### src/rtl/mem_port_arbiter.sv
// Shares one RAM port between instruction fetch (read-only) and load/store.
// Load/store has priority; a starvation counter guarantees fetch progress.
module mem_port_arbiter #(
    parameter int ADDR_W   = 11,
    parameter int DATA_W   = 32,
    parameter int READ_LAT = 1,
    parameter int MAX_WAIT = 3
) (
    input  logic              clk,
    input  logic              rst_n,
    input  logic              if_req,
    input  logic [ADDR_W-1:0] if_addr,
    output logic              if_gnt,
    output logic              if_rvalid,
    output logic [DATA_W-1:0] if_rdata,
    input  logic              ls_req,
    input  logic              ls_we,
    input  logic [ADDR_W-1:0] ls_addr,
    input  logic [DATA_W-1:0] ls_wdata,
    output logic              ls_gnt,
    output logic              ls_rvalid,
    output logic [DATA_W-1:0] ls_rdata,
    output logic [ADDR_W-1:0] ram_addr,
    output logic [DATA_W-1:0] ram_wdata,
    output logic              ram_w_en,
    input  logic [DATA_W-1:0] ram_rdata
);

    // Handshake: a requester holds req/addr (and we/wdata) stable until it
    // sees gnt high in the same cycle; it may present a new request the next
    // cycle, so one access issues per cycle and reads can run back-to-back.

    typedef enum logic {
        LS_PRI = 1'b0,
        IF_PRI = 1'b1
    } pri_t;

    localparam logic [4:0] MAX_WAIT_C = 5'(MAX_WAIT);

    pri_t        pri_q, pri_d;
    logic [3:0]  wait_q, wait_d;
    logic        if_win, ls_win, rd_issue, if_denied;

    logic [READ_LAT-1:0] pv_q;
    logic [READ_LAT-1:0] pt_q;
    logic                rsp_valid, rsp_tag;

    always_comb begin
        if_win    = rst_n && if_req && (!ls_req || pri_q == IF_PRI);
        ls_win    = rst_n && ls_req && !if_win;
        if_denied = if_req && !if_win;
        rd_issue  = if_win || (ls_win && !ls_we);
    end

    assign if_gnt = if_win;
    assign ls_gnt = ls_win;

    always_comb begin
        ram_addr  = '0;
        ram_wdata = '0;
        ram_w_en  = 1'b0;
        if (if_win) begin
            ram_addr = if_addr;
        end else if (ls_win) begin
            ram_addr = ls_addr;
            if (ls_we) begin
                ram_wdata = ls_wdata;
                ram_w_en  = 1'b1;
            end
        end
    end

    // Priority FSM: fetch takes priority after MAX_WAIT consecutive denials,
    // and gives it back as soon as it is served or stops asking.
    always_comb begin
        pri_d  = pri_q;
        wait_d = 4'd0;
        if (if_denied) begin
            wait_d = (wait_q == 4'hF) ? wait_q : wait_q + 4'd1;
        end
        case (pri_q)
            LS_PRI: begin
                if (if_denied && ({1'b0, wait_q} + 5'd1 == MAX_WAIT_C)) begin
                    pri_d = IF_PRI;
                end
            end
            IF_PRI: begin
                if (if_win || !if_req) begin
                    pri_d = LS_PRI;
                end
            end
            default: pri_d = LS_PRI;
        endcase
    end

    always_ff @(posedge clk or negedge rst_n) begin
        if (!rst_n) begin
            pri_q  <= LS_PRI;
            wait_q <= 4'd0;
        end else begin
            pri_q  <= pri_d;
            wait_q <= wait_d;
        end
    end

    // Read tag pipeline: tag 0 = fetch, 1 = load; advances every cycle.
    always_ff @(posedge clk or negedge rst_n) begin
        if (!rst_n) begin
            pv_q <= '0;
            pt_q <= '0;
        end else begin
            pv_q[0] <= rd_issue;
            pt_q[0] <= ls_win;
            for (int i = 1; i < READ_LAT; i++) begin
                pv_q[i] <= pv_q[i-1];
                pt_q[i] <= pt_q[i-1];
            end
        end
    end

    assign rsp_valid = pv_q[READ_LAT-1];
    assign rsp_tag   = pt_q[READ_LAT-1];

    always_comb begin
        if_rvalid = rsp_valid && !rsp_tag;
        ls_rvalid = rsp_valid && rsp_tag;
        if_rdata  = if_rvalid ? ram_rdata : '0;
        ls_rdata  = ls_rvalid ? ram_rdata : '0;
    end

endmodule

### config.mk
export PLATFORM = asap7
export DESIGN_NAME = mem_port_arbiter
export DESIGN_NICKNAME = d
export VERILOG_FILES = /design/src/rtl/mem_port_arbiter.sv
export SDC_FILE = /design/constraint.sdc
export NUM_CORES = 1
export LEC_CHECK = 0
export BUFFER_PORTS_ARGS = -buffer_cell BUFx4_ASAP7_75t_R
export CORE_AREA = 2 2 8.1 11.2
export CORNER = TC
export DETAILED_ROUTE_END_ITERATION = 12
export DIE_AREA = 0 0 10.1 13.2
export GPL_TIMING_DRIVEN = 0
export PLACE_DENSITY = 0.8
export REMOVE_ABC_BUFFERS = 1
export SLEW_MARGIN = 25
export SYNTH_ARGS = -nofsm -noshare
export SYNTH_HDL_FRONTEND = slang
export SYNTH_SLANG_ARGS = --single-unit
### constraint.sdc
# times in ps, capacitances in fF
create_clock -name clk -period 260 [get_ports clk]
set_clock_uncertainty 15 [all_clocks]
set_input_delay 52 -clock clk [delete_from_list [all_inputs] [get_ports clk]]
set_output_delay 52 -clock clk [all_outputs]
set_load 10 [all_outputs]
### asap7_excerpts/config.mk
# Some lines of asap7/config.mk
# A value set with ?= is a default, which the design's own settings replace.
export DONT_USE_CELLS          = *x1p*_ASAP7* *xp*_ASAP7*
export DONT_USE_CELLS          += SDF* ICG*
export IO_PLACER_H             ?= M4
export IO_PLACER_V             ?= M5
export PLACE_DENSITY ?= 0.60
export MIN_ROUTING_LAYER       ?= M2
export MIN_CLK_ROUTING_LAYER   ?= M4
export MAX_ROUTING_LAYER       ?= M7
### asap7_excerpts/tech.lef
# Some lines of asap7/lef/asap7_tech_1x_201209.lef
LAYER M1
  TYPE ROUTING ;
  DIRECTION VERTICAL ;
  PITCH 0.036 ;
  WIDTH 0.018 ;
END M1
LAYER M2
  TYPE ROUTING ;
  DIRECTION HORIZONTAL ;
  WIDTH 0.018 ;
  PITCH 0.045 0.036 ;
END M2
LAYER M3
  TYPE ROUTING ;
  DIRECTION VERTICAL ;
  PITCH 0.036 ;
  WIDTH 0.018 ;
END M3
LAYER M4
  TYPE ROUTING ;
  DIRECTION HORIZONTAL ;
  PITCH 0.048 ;
  WIDTH 0.024 ;
END M4
LAYER M5
  TYPE ROUTING ;
  DIRECTION VERTICAL ;
  PITCH 0.048 ;
  WIDTH 0.024 ;
END M5
LAYER M6
  TYPE ROUTING ;
  DIRECTION HORIZONTAL ;
  PITCH 0.064 ;
  WIDTH 0.032 ;
END M6
LAYER M7
  TYPE ROUTING ;
  DIRECTION VERTICAL ;
  PITCH 0.064 ;
  WIDTH 0.032 ;
  TYPE ROUTING ;
  DIRECTION VERTICAL ;
END M7
# Some lines of asap7/lef/asap7sc7p5t_28_R_1x_220121a.lef
SITE asap7sc7p5t
  CLASS CORE ;
  SIZE 0.054 BY 0.270 ;
END asap7sc7p5t
### asap7_excerpts/setRC.tcl
# Some lines of asap7/setRC.tcl
# Resistance in kohm and capacitance in fF, per um of wire. Final timing uses extracted values instead.
set_layer_rc -layer M2 -resistance 4.62311E-02 -capacitance 1.84542E-01
set_layer_rc -layer M3 -resistance 3.63251E-02 -capacitance 1.53955E-01
set_layer_rc -layer M4 -resistance 2.03083E-02 -capacitance 1.89434E-01
set_layer_rc -layer M5 -resistance 1.93005E-02 -capacitance 1.71593E-01
set_layer_rc -layer M6 -resistance 1.18619E-02 -capacitance 1.76146E-01
set_layer_rc -layer M7 -resistance 1.25311E-02 -capacitance 1.47030E-01
set_wire_rc -signal -resistance 3.23151E-02 -capacitance 1.73323E-01
set_wire_rc -clock -resistance 5.13971E-02 -capacitance 1.44549E-01
### asap7_excerpts/cells.lib
/* An excerpt, not the whole library; the values are those that the flow read. Cells: for some kinds
   of gate, the type with the most total area after synthesis of the first run. It also covers part
   of the worst setup path after synthesis of the first run. Some of that path's arcs have their
   delay table, with only the index points near the path's slews and loads. Where several tables fit
   an arc's edges, the slowest sets its delay; tables that set no delay on this path are left out.
   Further tables are examples, with their first few index points only. All files have the units and
   conditions of the first. Everything else is left out. */
/* asap7/lib/NLDM/asap7sc7p5t_AO_RVT_TT_nldm_211120.lib.gz */
library (asap7sc7p5t_AO_RVT_TT_nldm_211120) {
  delay_model : table_lookup;
  capacitive_load_unit (1,ff);
  leakage_power_unit : "1pW";
  time_unit : "1ps";
  voltage_unit : "1V";
  nom_temperature : 25;
  nom_voltage : 0.7;
  operating_conditions (PVT_0P7V_25C) {
    process : 1;
    temperature : 25;
    voltage : 0.7;
  }
  lu_table_template (delay_template_7x7_x1) {
    variable_1 : input_net_transition;
    variable_2 : total_output_net_capacitance;
  }
  cell (AO22x2_ASAP7_75t_R) {
    area : 0.1458;
    leakage_power () {
      value : 189.949;
    }
    pin (Y) {
      direction : output;
      function : "(A1 * A2) + (B1 * B2)";
      max_capacitance : 92.16;
      timing () {
        related_pin : "A2";
        timing_sense : positive_unate;
        timing_type : combinational;
        when : "(A1 * !B1 * B2)";
        cell_rise (delay_template_7x7_x1) {
          index_1 ("20, 40, 80, 160");
          index_2 ("5.76, 11.52");
          values ( \
            "37.4819, 49.395", \
            "43.3311, 55.2625", \
            "51.7121, 63.8118", \
            "63.2026, 75.2371" \
          );
        }
      }
    }
    pin (A1) {
      direction : input;
      capacitance : 0.510194;
      rise_capacitance : 0.510194;
      fall_capacitance : 0.509148;
    }
    pin (A2) {
      direction : input;
      capacitance : 0.558678;
      rise_capacitance : 0.552116;
      fall_capacitance : 0.558678;
    }
    pin (B1) {
      direction : input;
      capacitance : 0.546109;
      rise_capacitance : 0.546109;
      fall_capacitance : 0.537744;
    }
    pin (B2) {
      direction : input;
      capacitance : 0.584891;
      rise_capacitance : 0.584861;
      fall_capacitance : 0.584891;
    }
  }
}
/* asap7/lib/NLDM/asap7sc7p5t_INVBUF_RVT_TT_nldm_220122.lib.gz */
library (asap7sc7p5t_INVBUF_RVT_TT_nldm_211120) {
  lu_table_template (delay_template_7x7_x1) {
    variable_1 : input_net_transition;
    variable_2 : total_output_net_capacitance;
  }
  cell (BUFx3_ASAP7_75t_R) {
    area : 0.08748;
    pin (Y) {
      direction : output;
      function : "A";
      max_capacitance : 92.16;
      timing () {
        related_pin : "A";
        timing_sense : positive_unate;
        timing_type : combinational;
        cell_rise (delay_template_7x7_x1) {
          index_1 ("20, 40");
          index_2 ("11.52, 23.04");
          values ( \
            "34.7612, 50.1283", \
            "40.228, 55.5787" \
          );
        }
      }
    }
    pin (A) {
      direction : input;
      capacitance : 0.62959;
      rise_capacitance : 0.62959;
      fall_capacitance : 0.629566;
    }
  }
}
/* asap7/lib/NLDM/asap7sc7p5t_SEQ_RVT_TT_nldm_220123.lib */
library (asap7sc7p5t_SEQ_RVT_TT_nldm_220123) {
  lu_table_template (delay_template_7x7) {
    variable_1 : input_net_transition;
    variable_2 : total_output_net_capacitance;
  }
  cell (DFFASRHQNx1_ASAP7_75t_R) {
    area : 0.37908;
    leakage_power () {
      value : 288.555;
    }
    pin (QN) {
      direction : output;
      function : "IQN";
      max_capacitance : 46.08;
      timing () {
        related_pin : "CLK";
        timing_sense : non_unate;
        timing_type : rising_edge;
        cell_fall (delay_template_7x7) {
          index_1 ("5, 10, 20");
          index_2 ("1.44, 2.88");
          values ( \
            "58.133, 67.2161", \
            "59.8579, 68.9454", \
            "63.2169, 72.3062" \
          );
        }
      }
    }
    pin (CLK) {
      direction : input;
      capacitance : 0.462899;
      rise_capacitance : 0.462899;
      fall_capacitance : 0.461096;
    }
    pin (D) {
      direction : input;
      capacitance : 0.561679;
      rise_capacitance : 0.561679;
      fall_capacitance : 0.558755;
    }
    pin (RESETN) {
      direction : input;
      capacitance : 0.73979;
      rise_capacitance : 0.73979;
      fall_capacitance : 0.737324;
    }
    pin (SETN) {
      direction : input;
      capacitance : 1.07945;
      rise_capacitance : 1.07724;
      fall_capacitance : 1.07945;
    }
    ff (IQN,IQNN) {
      clear : "!SETN";
      clocked_on : "CLK";
      next_state : "!D";
      preset : "!RESETN";
    }
  }
}
/* asap7/lib/NLDM/asap7sc7p5t_SIMPLE_RVT_TT_nldm_211120.lib.gz */
library (asap7sc7p5t_SIMPLE_RVT_TT_nldm_211120) {
  lu_table_template (delay_template_7x7_x1) {
    variable_1 : input_net_transition;
    variable_2 : total_output_net_capacitance;
  }
  power_lut_template (power_template_7x7_x1) {
    variable_1 : input_transition_time;
    variable_2 : total_output_net_capacitance;
  }
  cell (AND2x2_ASAP7_75t_R) {
    area : 0.08748;
    leakage_power () {
      value : 149.786;
    }
    pin (Y) {
      direction : output;
      function : "(A * B)";
      max_capacitance : 92.16;
      internal_power () {
        related_pin : "B";
        rise_power (power_template_7x7_x1) {
          index_1 ("5, 10");
          index_2 ("1.44, 2.88, 5.76");
          values ( \
            "0.175097, 0.183024, 0.191141", \
            "0.171715, 0.179555, 0.187858" \
          );
        }
      }
    }
    pin (A) {
      direction : input;
      capacitance : 0.483326;
      rise_capacitance : 0.483326;
      fall_capacitance : 0.470103;
    }
    pin (B) {
      direction : input;
      capacitance : 0.526322;
      rise_capacitance : 0.526025;
      fall_capacitance : 0.526322;
    }
  }
  cell (AND3x1_ASAP7_75t_R) {
    area : 0.08748;
    pin (Y) {
      direction : output;
      function : "(A * B * C)";
      max_capacitance : 46.08;
      timing () {
        related_pin : "C";
        timing_sense : positive_unate;
        timing_type : combinational;
        cell_rise (delay_template_7x7_x1) {
          index_1 ("20, 40, 80");
          index_2 ("1.44, 2.88");
          values ( \
            "29.7683, 36.2138", \
            "32.7618, 39.3041", \
            "37.2865, 43.9505" \
          );
        }
      }
    }
    pin (A) {
      direction : input;
      capacitance : 0.589755;
      rise_capacitance : 0.589102;
      fall_capacitance : 0.589755;
    }
    pin (B) {
      direction : input;
      capacitance : 0.553015;
      rise_capacitance : 0.553015;
      fall_capacitance : 0.541101;
    }
    pin (C) {
      direction : input;
      capacitance : 0.55229;
      rise_capacitance : 0.55229;
      fall_capacitance : 0.539277;
    }
  }
  cell (NAND2x1_ASAP7_75t_R) {
    area : 0.08748;
    pin (Y) {
      direction : output;
      function : "(!A) + (!B)";
      max_capacitance : 46.08;
      timing () {
        related_pin : "A";
        timing_sense : negative_unate;
        timing_type : combinational;
        cell_rise (delay_template_7x7_x1) {
          index_1 ("20, 40");
          index_2 ("1.44, 2.88");
          values ( \
            "18.7545, 24.5881", \
            "25.3203, 32.1452" \
          );
        }
      }
    }
    pin (A) {
      direction : input;
      capacitance : 0.990183;
      rise_capacitance : 0.990183;
      fall_capacitance : 0.953971;
    }
    pin (B) {
      direction : input;
      capacitance : 0.990331;
      rise_capacitance : 0.988843;
      fall_capacitance : 0.990331;
    }
  }
}
The excerpt's cells in the synthesized netlist of the first run

Instances and area:

| cell                          | count | area of all instances (µm²) |
|---|---|---|
| AND2x2                        | 66    | 5.774 |
| AND3x1                        | 34    | 2.974 |
| DFFASRHQNx1                   | 7     | 2.654 |
| AO22x2                        | 8     | 1.166 |
| BUFx3                         | 5     | 0.437 |
| NAND2x1                       | 1     | 0.087 |
| types not in the excerpt (15) | 37    | 3.266 |
| all cells                     | 158   | 16.359 |

Worst setup path after synthesis of the first run, arc by arc

No wires, ideal clock.

Path type: reg-to-output
Clock arrival at the launching flip-flop: 0.0 ps

Arc by arc:

| cell        | pins    | edges      | input slew (ps) | fanout | load (fF) | cell delay (ps) | arrival at the output (ps) |
|---|---|---|---|---|---|---|---|
| DFFASRHQNx1 | CLK->QN | rise->fall | 0.0             | 4      | 2.62      | 63.8            | 63.8 |
| NAND2x1     | A->Y    | fall->rise | 36.3            | 3      | 2.09      | 27.1            | 90.9 |
| AND3x1      | C->Y    | rise->rise | 30.5            | 4      | 1.84      | 33.1            | 124.0 |
| BUFx3       | A->Y    | rise->rise | 22.5            | 10     | 14.98     | 40.0            | 164.1 |
| AO22x2      | A2->Y   | rise->rise | 47.7            | 1      | 10.00     | 53.8            | 217.8 |

Arrival: 217.8 ps
Data required time: 193.0 ps
Setup slack: -24.8 ps

==> results of run 1 <==
[kinds of logic after synthesis]
| family | count (synthesis) | share of synthesized area |
|---|---|---|
| compound gates | 22 | 0.172 |
| buf+inv | 22 | 0.0945 |
| other cells | 1 | 0.00267 |
| simple gates | 106 | 0.569 |
| flops | 7 | 0.162 |
[synth_stat cells, types with 2 or more instances]
| cell | instances |
|---|---|
| OR3x1 | 2 |
| AO22x2 | 8 |
| OA211x2 | 2 |
| AND2x2 | 66 |
| AND3x1 | 34 |
| AO21x1 | 2 |
| BUFx3 | 5 |
| DFFASRHQNx1 | 7 |
| AO22x1 | 3 |
| AOI21x1 | 3 |
| BUFx2 | 9 |
| OA21x2 | 2 |
| INVx1 | 7 |
[stage by stage]
stage               TNS (ps)  hold slack (ps)
detailed placement    -11380             40.4
global placement      -11377             40.3
floorplan              -8189             15.8
==> impl_results.md, run 1 <==
* CTS hold repair buffers at 2
* Share of the synthesized area in the top cell type at 0.353
* Worst slack at placement at -211 ps
* Sequential fraction of the synthesis area at 0.162
* Post-Syn Area at about 16 um^2
* CTS H-tree depth at 1
* #FFs+latches synth at 7
* # clock sinks at 7
* Status: aborted with a tool error
* Post-synth ARST share at 1.00
* Placer Congestion at between 0.5 and 0.6
* Inst Count DP at ~420
* # IOs at 203
* Halt Reason: [ERROR DPL-0033] detailed placement checks failed during check placement.
* PortBufs at between 200 and 250
* Height of the die at between 10 and 15 um
* Area contributors post-synth: AND2x2 (35%), AND3x1 (18%), DFFASRHQNx1 (16%)
* Avg Cell Area, Syn at approximately 0.10 um^2
* Clk buf depth at 2
* # Post-CTS Setup Buffers at 17
* Post-CTS Resized at 320
* Exit stage: clock tree synthesis
* Die width at 10.1 um
* Cell area after placement at ~38 um^2
* Synth area leader: AND2x2
* TritonCTS buffer count at 3
* Post-DP HPWL at approximately 840 um
* Synth warn at 1
* Main flop type after synthesis: DFFASRHQNx1
* Cell count after synthesis at between 150 and 200
* Core Rows at 33
* Unique cell type count in the Yosys netlist at 21
* Initial core utilization at 0.304
* CTS Root Buffer Type: BUFx2
==> run 2: changes to the inputs <==
- CORE_AREA: 2 2 8.1 11.2 -> 2 2 10.1 10.3
- DIE_AREA: 0 0 10.1 13.2 -> 0 0 12.1 12.3
- PLACE_DENSITY: 0.8 -> unset
- PLACE_DENSITY_LB_ADDON: unset -> 0.15
==> run 2 against run 1 <==
Effect of this change: the flow now finishes, with violations (negative setup slack); area after synthesis unchanged; synthesized cell count stayed put.
==> impl_results.md, run 2 <==
* CTS Root Buffer Type: BUFx2
* Final Hold Viols at 0
* Post-DP HPWL at 874 um
* Sw Pwr at approximately 0.14 mW
* # clock sinks at 7
* Diodes inserted at 0
* Largest net degree at the start of global routing at 18
* Clk buf depth at 2
* Initial DRC Count at 29
* Total power draw at between 0.3 and 0.4 mW
* Die width at 12.1 um
* Tmin final at 312 ps
* Max FFs per register at 4
* CORE AREA at between 60 and 70 um^2
* First-pass GRT wire length at 1820 um
* Avg Cell Area, Syn at between 0.1 and 0.15 um^2
* Clk Latency, worst-skew pair at around 37 ps
* Pwr dens at about 5100 mW/mm^2
* Initial core utilization at 0.251
* Status: finished, violations left
* Crit path DAT at 245 ps
* Worst vdd ir at about 0.0012 V
* PnR worst setup slack at -51.8 ps
* Commonest non-fill, non-tap cell in the layout: BUFx4
* Post-synth top cells: AND2x2 (66), AND3x1 (34), BUFx2 (9)
* Share of the synthesized area in the top cell type at 0.353
* RSZ-0062 raised after global routing: yes
* Seq pwr share at 0.081
* Non-filler cells in the finished layout at roughly 460
* Detailed Routing Iterations Pass 1 at 3
* Most flop-heavy register: wait_q
* Crit path capture type: output pin
* Area contributors post-synth: AND2x2 (35%), AND3x1 (18%), DFFASRHQNx1 (16%)
* Comb pwr share at 0.828
* Final setup violation count at 112
* Placer Congestion at between 0.5 and 0.6
* # IOs at between 200 and 250
* Cell area after placement at around 38 um^2
* Crit start category: flop
* Die footprint at roughly 150 um^2
* Clock power frac at 0.091
* Period utilisation layout at 1.20
* Inst Count DP at between 400 and 500
* Synth area leader: AND2x2
* Worst hold slack at between 10 and 15 ps
* Commonest non-fill, non-tap cells in the layout: BUFx4 (90), BUFx6f (67), BUFx12f (60)
* Setup CP Type: flop to output pin
* Total track usage at 0.100
* Sw Ratio at 0.461
* Worst Tran Pin Value at 62.9 ps
* Post-synth ARST share at 1.00
* Final instance area at about 59 um^2
* Total grt overflow at 0
* Max Freq at around 3.2 GHz
* Failing checks: negative setup slack
* Cell count after synthesis at between 150 and 200
* Core Rows at 30
* # nets final at 488
* Syn-to-layout area delta at 261%
* Core Util, Final at 0.907
* Share of layout cells above drive strength 1 at 0.871
* Vias in the first global route at 2651
* Main flop type after synthesis: DFFASRHQNx1
* Post-Syn Area at ~16 um^2
* CTS H-tree depth at 1
* Total number of vias at about 3000
* Post-DR wirelength/cell at approximately 3.4 um
* DR DRC count at 0
* PortBufs at about 200
* TritonCTS buffer count at 3
* Height of the die at 12.3 um
* Sequential fraction of the synthesis area at 0.162
* Worst EP required at roughly 190 ps
* Via-per-instance ratio at 6.57
* #FFs+latches synth at 7
* Post-Route WL at between 1500 and 2000 um
* Leakage power total at slightly above 100 nW
* Count leader, synth: AND2x2
* Power Internal at around 0.16 mW
* CTS tree: done
* Clock slew at reported path FFs at 15 ps
* Max_slew headroom at 0.804
* Synth warn at 1
* Type of the tightest min-delay check: input pin to asynchronous set/reset pin
* Max FO, Critical Path at 8
* Slew Limit Fails at 0
* Max Cap Viol at 0
* Unique cell type count in the Yosys netlist at 21
* Routed Antenna Nets at 0
==> run 2: power groups by stage <==
stage	Clock (mW)	Combinational, mW	Sequential (mW)
6_report	0.0273	0.249	0.0244
5_1_grt	0.0290	0.253	0.0245
4_1_cts	0.0268	0.220	0.0243
3_5_place_dp	0	0.171	0.0258
3_3_place_gp	0	0.168	0.0273
2_1_floorplan	0	0.0943	0.0265
==> run 2: final cells by class <==
type	count	area, um^2
Sequential cell	7	2.65
Clock buffer	4	0.292
Tie cell	7	0.306
Timing Repair Buffer	233	36.1
Tap cell	60	1.75
Inverter	7	0.350
Fill cell	170	6.05
Multi-Input combinational cell	137	17.5
Timing Repair inverter	1	0.146
==> run 2: path summary, 6_finish.rpt <==
kind / cells past startpoint / slack (ps) / start / to
setup reg to reg: 4 / 51 / pri_q / pv_q
hold / removal: 2 / 15 / rst_n / wait_q[3]
max in group asynchronous: 2 / 199 / rst_n / pri_q
setup / recovery: 4 / -52 / pri_q / ram_wdata[3]
hold reg to reg: 1 / 55 / wait_q[3] / wait_q[3]
min in group clk: 3 / 32 / rst_n / wait_q[2]
==> run 2: cell families after synthesis <==
group / synth area share
other: 0.00267
AO/OA/AOI/OAI: 0.172
flip-flops: 0.162
AND/OR/NAND/NOR: 0.569
buffers and inverters: 0.0945
==> run 2: worst max-delay path, stage by stage (launching register included) <==
cell and delay (ps):
DFFASRHQNx1 73, BUFx3 32, OA211x2 46, AND2x2 30, BUFx6f 23
==> run 2: layer usage <==
layer,global-route usage,routed length [um]
M2,0.159,460
M3,0.193,685
M4,0.0854,268
M5,0.0570,146
M6,0,0
M7,0,0
==> run 2: what timing repair did <==
action                     in CTS  in global routing
cloned                         12                  1
resized for setup             298                 72
hold endpoints to repair        7                  0
hold buffers                    1                  0
setup buffers                  18                  7
pin swaps                      44                 23
setup endpoints to repair     112                112
==> run 2: per-stage QoR <==
stage,setup WS [ps],TNS [ps]
floorplan,-177,-8189
finish,-51.8,-3938
global route,-56.4,-4523
global placement,-220,-11749
detailed placement,-112,-7981
CTS,-42.7,-2840
(Power assumes the default switching activity.)
==> run 3: changes to the inputs <==
- SKIP_CTS_REPAIR_TIMING: unset -> 1
==> run 3 against run 2 <==
Effect of this change: the run still ends with negative setup slack unresolved; largest power group unchanged; first-iteration DRC count up 110%; sequential power up 2%; critical endpoint is now ram_wdata[12]; wire length down 22%; register-to-register slack worse by 3 ps.
==> impl_results.md, run 3 (synthesis results as in run 2) <==
* Register area at between 2 and 3 um^2
* Detailed Routing Iterations Pass 1 at 4
* Via-per-instance ratio at slightly above 6
* Max FFs per register at 4
* Post-DP HPWL at between 800 and 900 um
* Worst vdd ir at between 0.001 and 0.0015 V
* Multi-input logic area at about 14 um^2
* Crit path DAT at between 200 and 250 ps
* Tmin final at 307 ps
* Max Freq at 3.26 GHz
* Pwr dens at around 5300 mW/mm^2
* PortBufs at slightly above 200
* Commonest non-fill, non-tap cells in the layout: BUFx4 (100), BUFx6f (88), AND2x2 (46)
* Die width at 12.1 um
* Sw Ratio at 0.475
* Clock slew at reported path FFs at roughly 15 ps
* Die footprint at between 100 and 150 um^2
* Final Hold Viols at 0
* Clk Latency, worst-skew pair at 37 ps
* # clock sinks at 7
* Leakage power total at a little under 80 nW
* Status: finished, violations left
* Sum Neg Setup Slack at -3871 ps
* Initial core utilization at 0.251
* Clock power frac at 0.103
* CTS tree: done
* RSZ-0062 raised after global routing: yes
* Share of layout cells above drive strength 1 at 0.829
* Failing checks: negative setup slack
* Worst Tran Pin Value at about 63 ps
* Crit start category: flop
* Syn-to-layout area delta at 202%
* Max Cap Viol at 0
* Diodes inserted at 0
* PnR worst setup slack at -46.7 ps
* Most flop-heavy register: wait_q
* Comb pwr share at 0.801
* Max_slew headroom at 0.803
* Final instance area at between 40 and 50 um^2
* First-pass GRT wire length at around 1400 um
* Worst EP required at just under 200 ps
* Worst hold slack at approximately 23 ps
* Setup CP Type: flop to output pin
* DR DRC count at 0
* Total grt overflow at 0
* Clk buf depth at 2
* Seq pwr share at 0.096
* Total number of vias at ~2700
* Slew Limit Fails at 0
* Largest net degree at the start of global routing at 34
* Routed Antenna Nets at 0
* # nets final at 473
* Commonest non-fill, non-tap cell in the layout: BUFx4
* Cell area after placement at between 30 and 40 um^2
* CTS Root Buffer Type: BUFx2
* TritonCTS buffer count at 3
* Crit path capture type: output pin
* Fillers at approximately 270
* Total track usage at 0.0731
* Height of the die at between 10 and 15 um
* Vias in the first global route at approximately 2100
* CTS H-tree depth at 1
* Initial DRC Count at 61
* Total power draw at 0.260 mW
* Period utilisation layout at 1.18
* Post-DR wirelength/cell at approximately 2.8 um
* CORE AREA at 65.2 um^2
* Power Internal at about 0.14 mW
* Final setup violation count at around 110
* Type of the tightest min-delay check: input pin to asynchronous set/reset pin
* Max FO, Critical Path at 8
* Sw Pwr at 0.124 mW
* Core Rows at 30
* Placer Congestion at 0.563
* # IOs at around 200
* Post-Route WL at approximately 1200 um
-- run 3: critical path: stages, from the launching register on --
cell         delay [ps]
DFFASRHQNx1          78
BUFx3                31
OA211x2              41
AND2x2               28
BUFx6f               22
-- run 3: area by class of cell --
cell class                 instances  area share
timing repair buffer             222       0.602
multi-input combinational        133       0.288
sequential                         7      0.0538
tap                               60      0.0355
inverter                           7     0.00709
tie                                7     0.00621
clock buffer                       4     0.00591
timing repair inverter             1     0.00177
-- run 3: stage by stage --
stage | util | setup slack, ps | std cells
finish | 0.757 | -46.7 | 441
global route | 0.757 | -53.3 | 441
detailed placement | 0.584 | -112 | 413
floorplan | - | -177 | 149
CTS | 0.588 | -153 | 417
global placement | 0.579 | -220 | 411
-- run 3: final timing paths --
check	startpoint	end	slack, ps	cells past startpoint
max in group asynchronous	rst_n	pv_q	189	2
hold reg to reg	wait_q[3]	wait_q[3]	53	1
setup / recovery	pri_q	ram_wdata[12]	-47	4
min in group clk	ls_we	pv_q	36	3
hold / removal	rst_n	wait_q[1]	23	2
setup reg to reg	pri_q	pv_q	48	4
-- run 3: power by group through the flow --
stage	combinational, mW	clock [mW]	sequential [mW]
finish	0.209	0.0268	0.0250
global route	0.213	0.0286	0.0252
CTS	0.171	0.0268	0.0253
detailed placement	0.171	0	0.0258
global placement	0.168	0	0.0273
floorplan	0.0943	0	0.0265
-- run 3: routing by layer --
metal  routed length [um]  share of wire  GRT usage  vias to the layer above
M3                    511           0.42      0.121                      293
M7                      0              0          0                        -
M4                    194           0.16     0.0643                      112
M5                    145           0.12     0.0557                        2
M1                      -              -          -                      977
M2                    361           0.30      0.125                     1293
M6                      0              0          0                        0
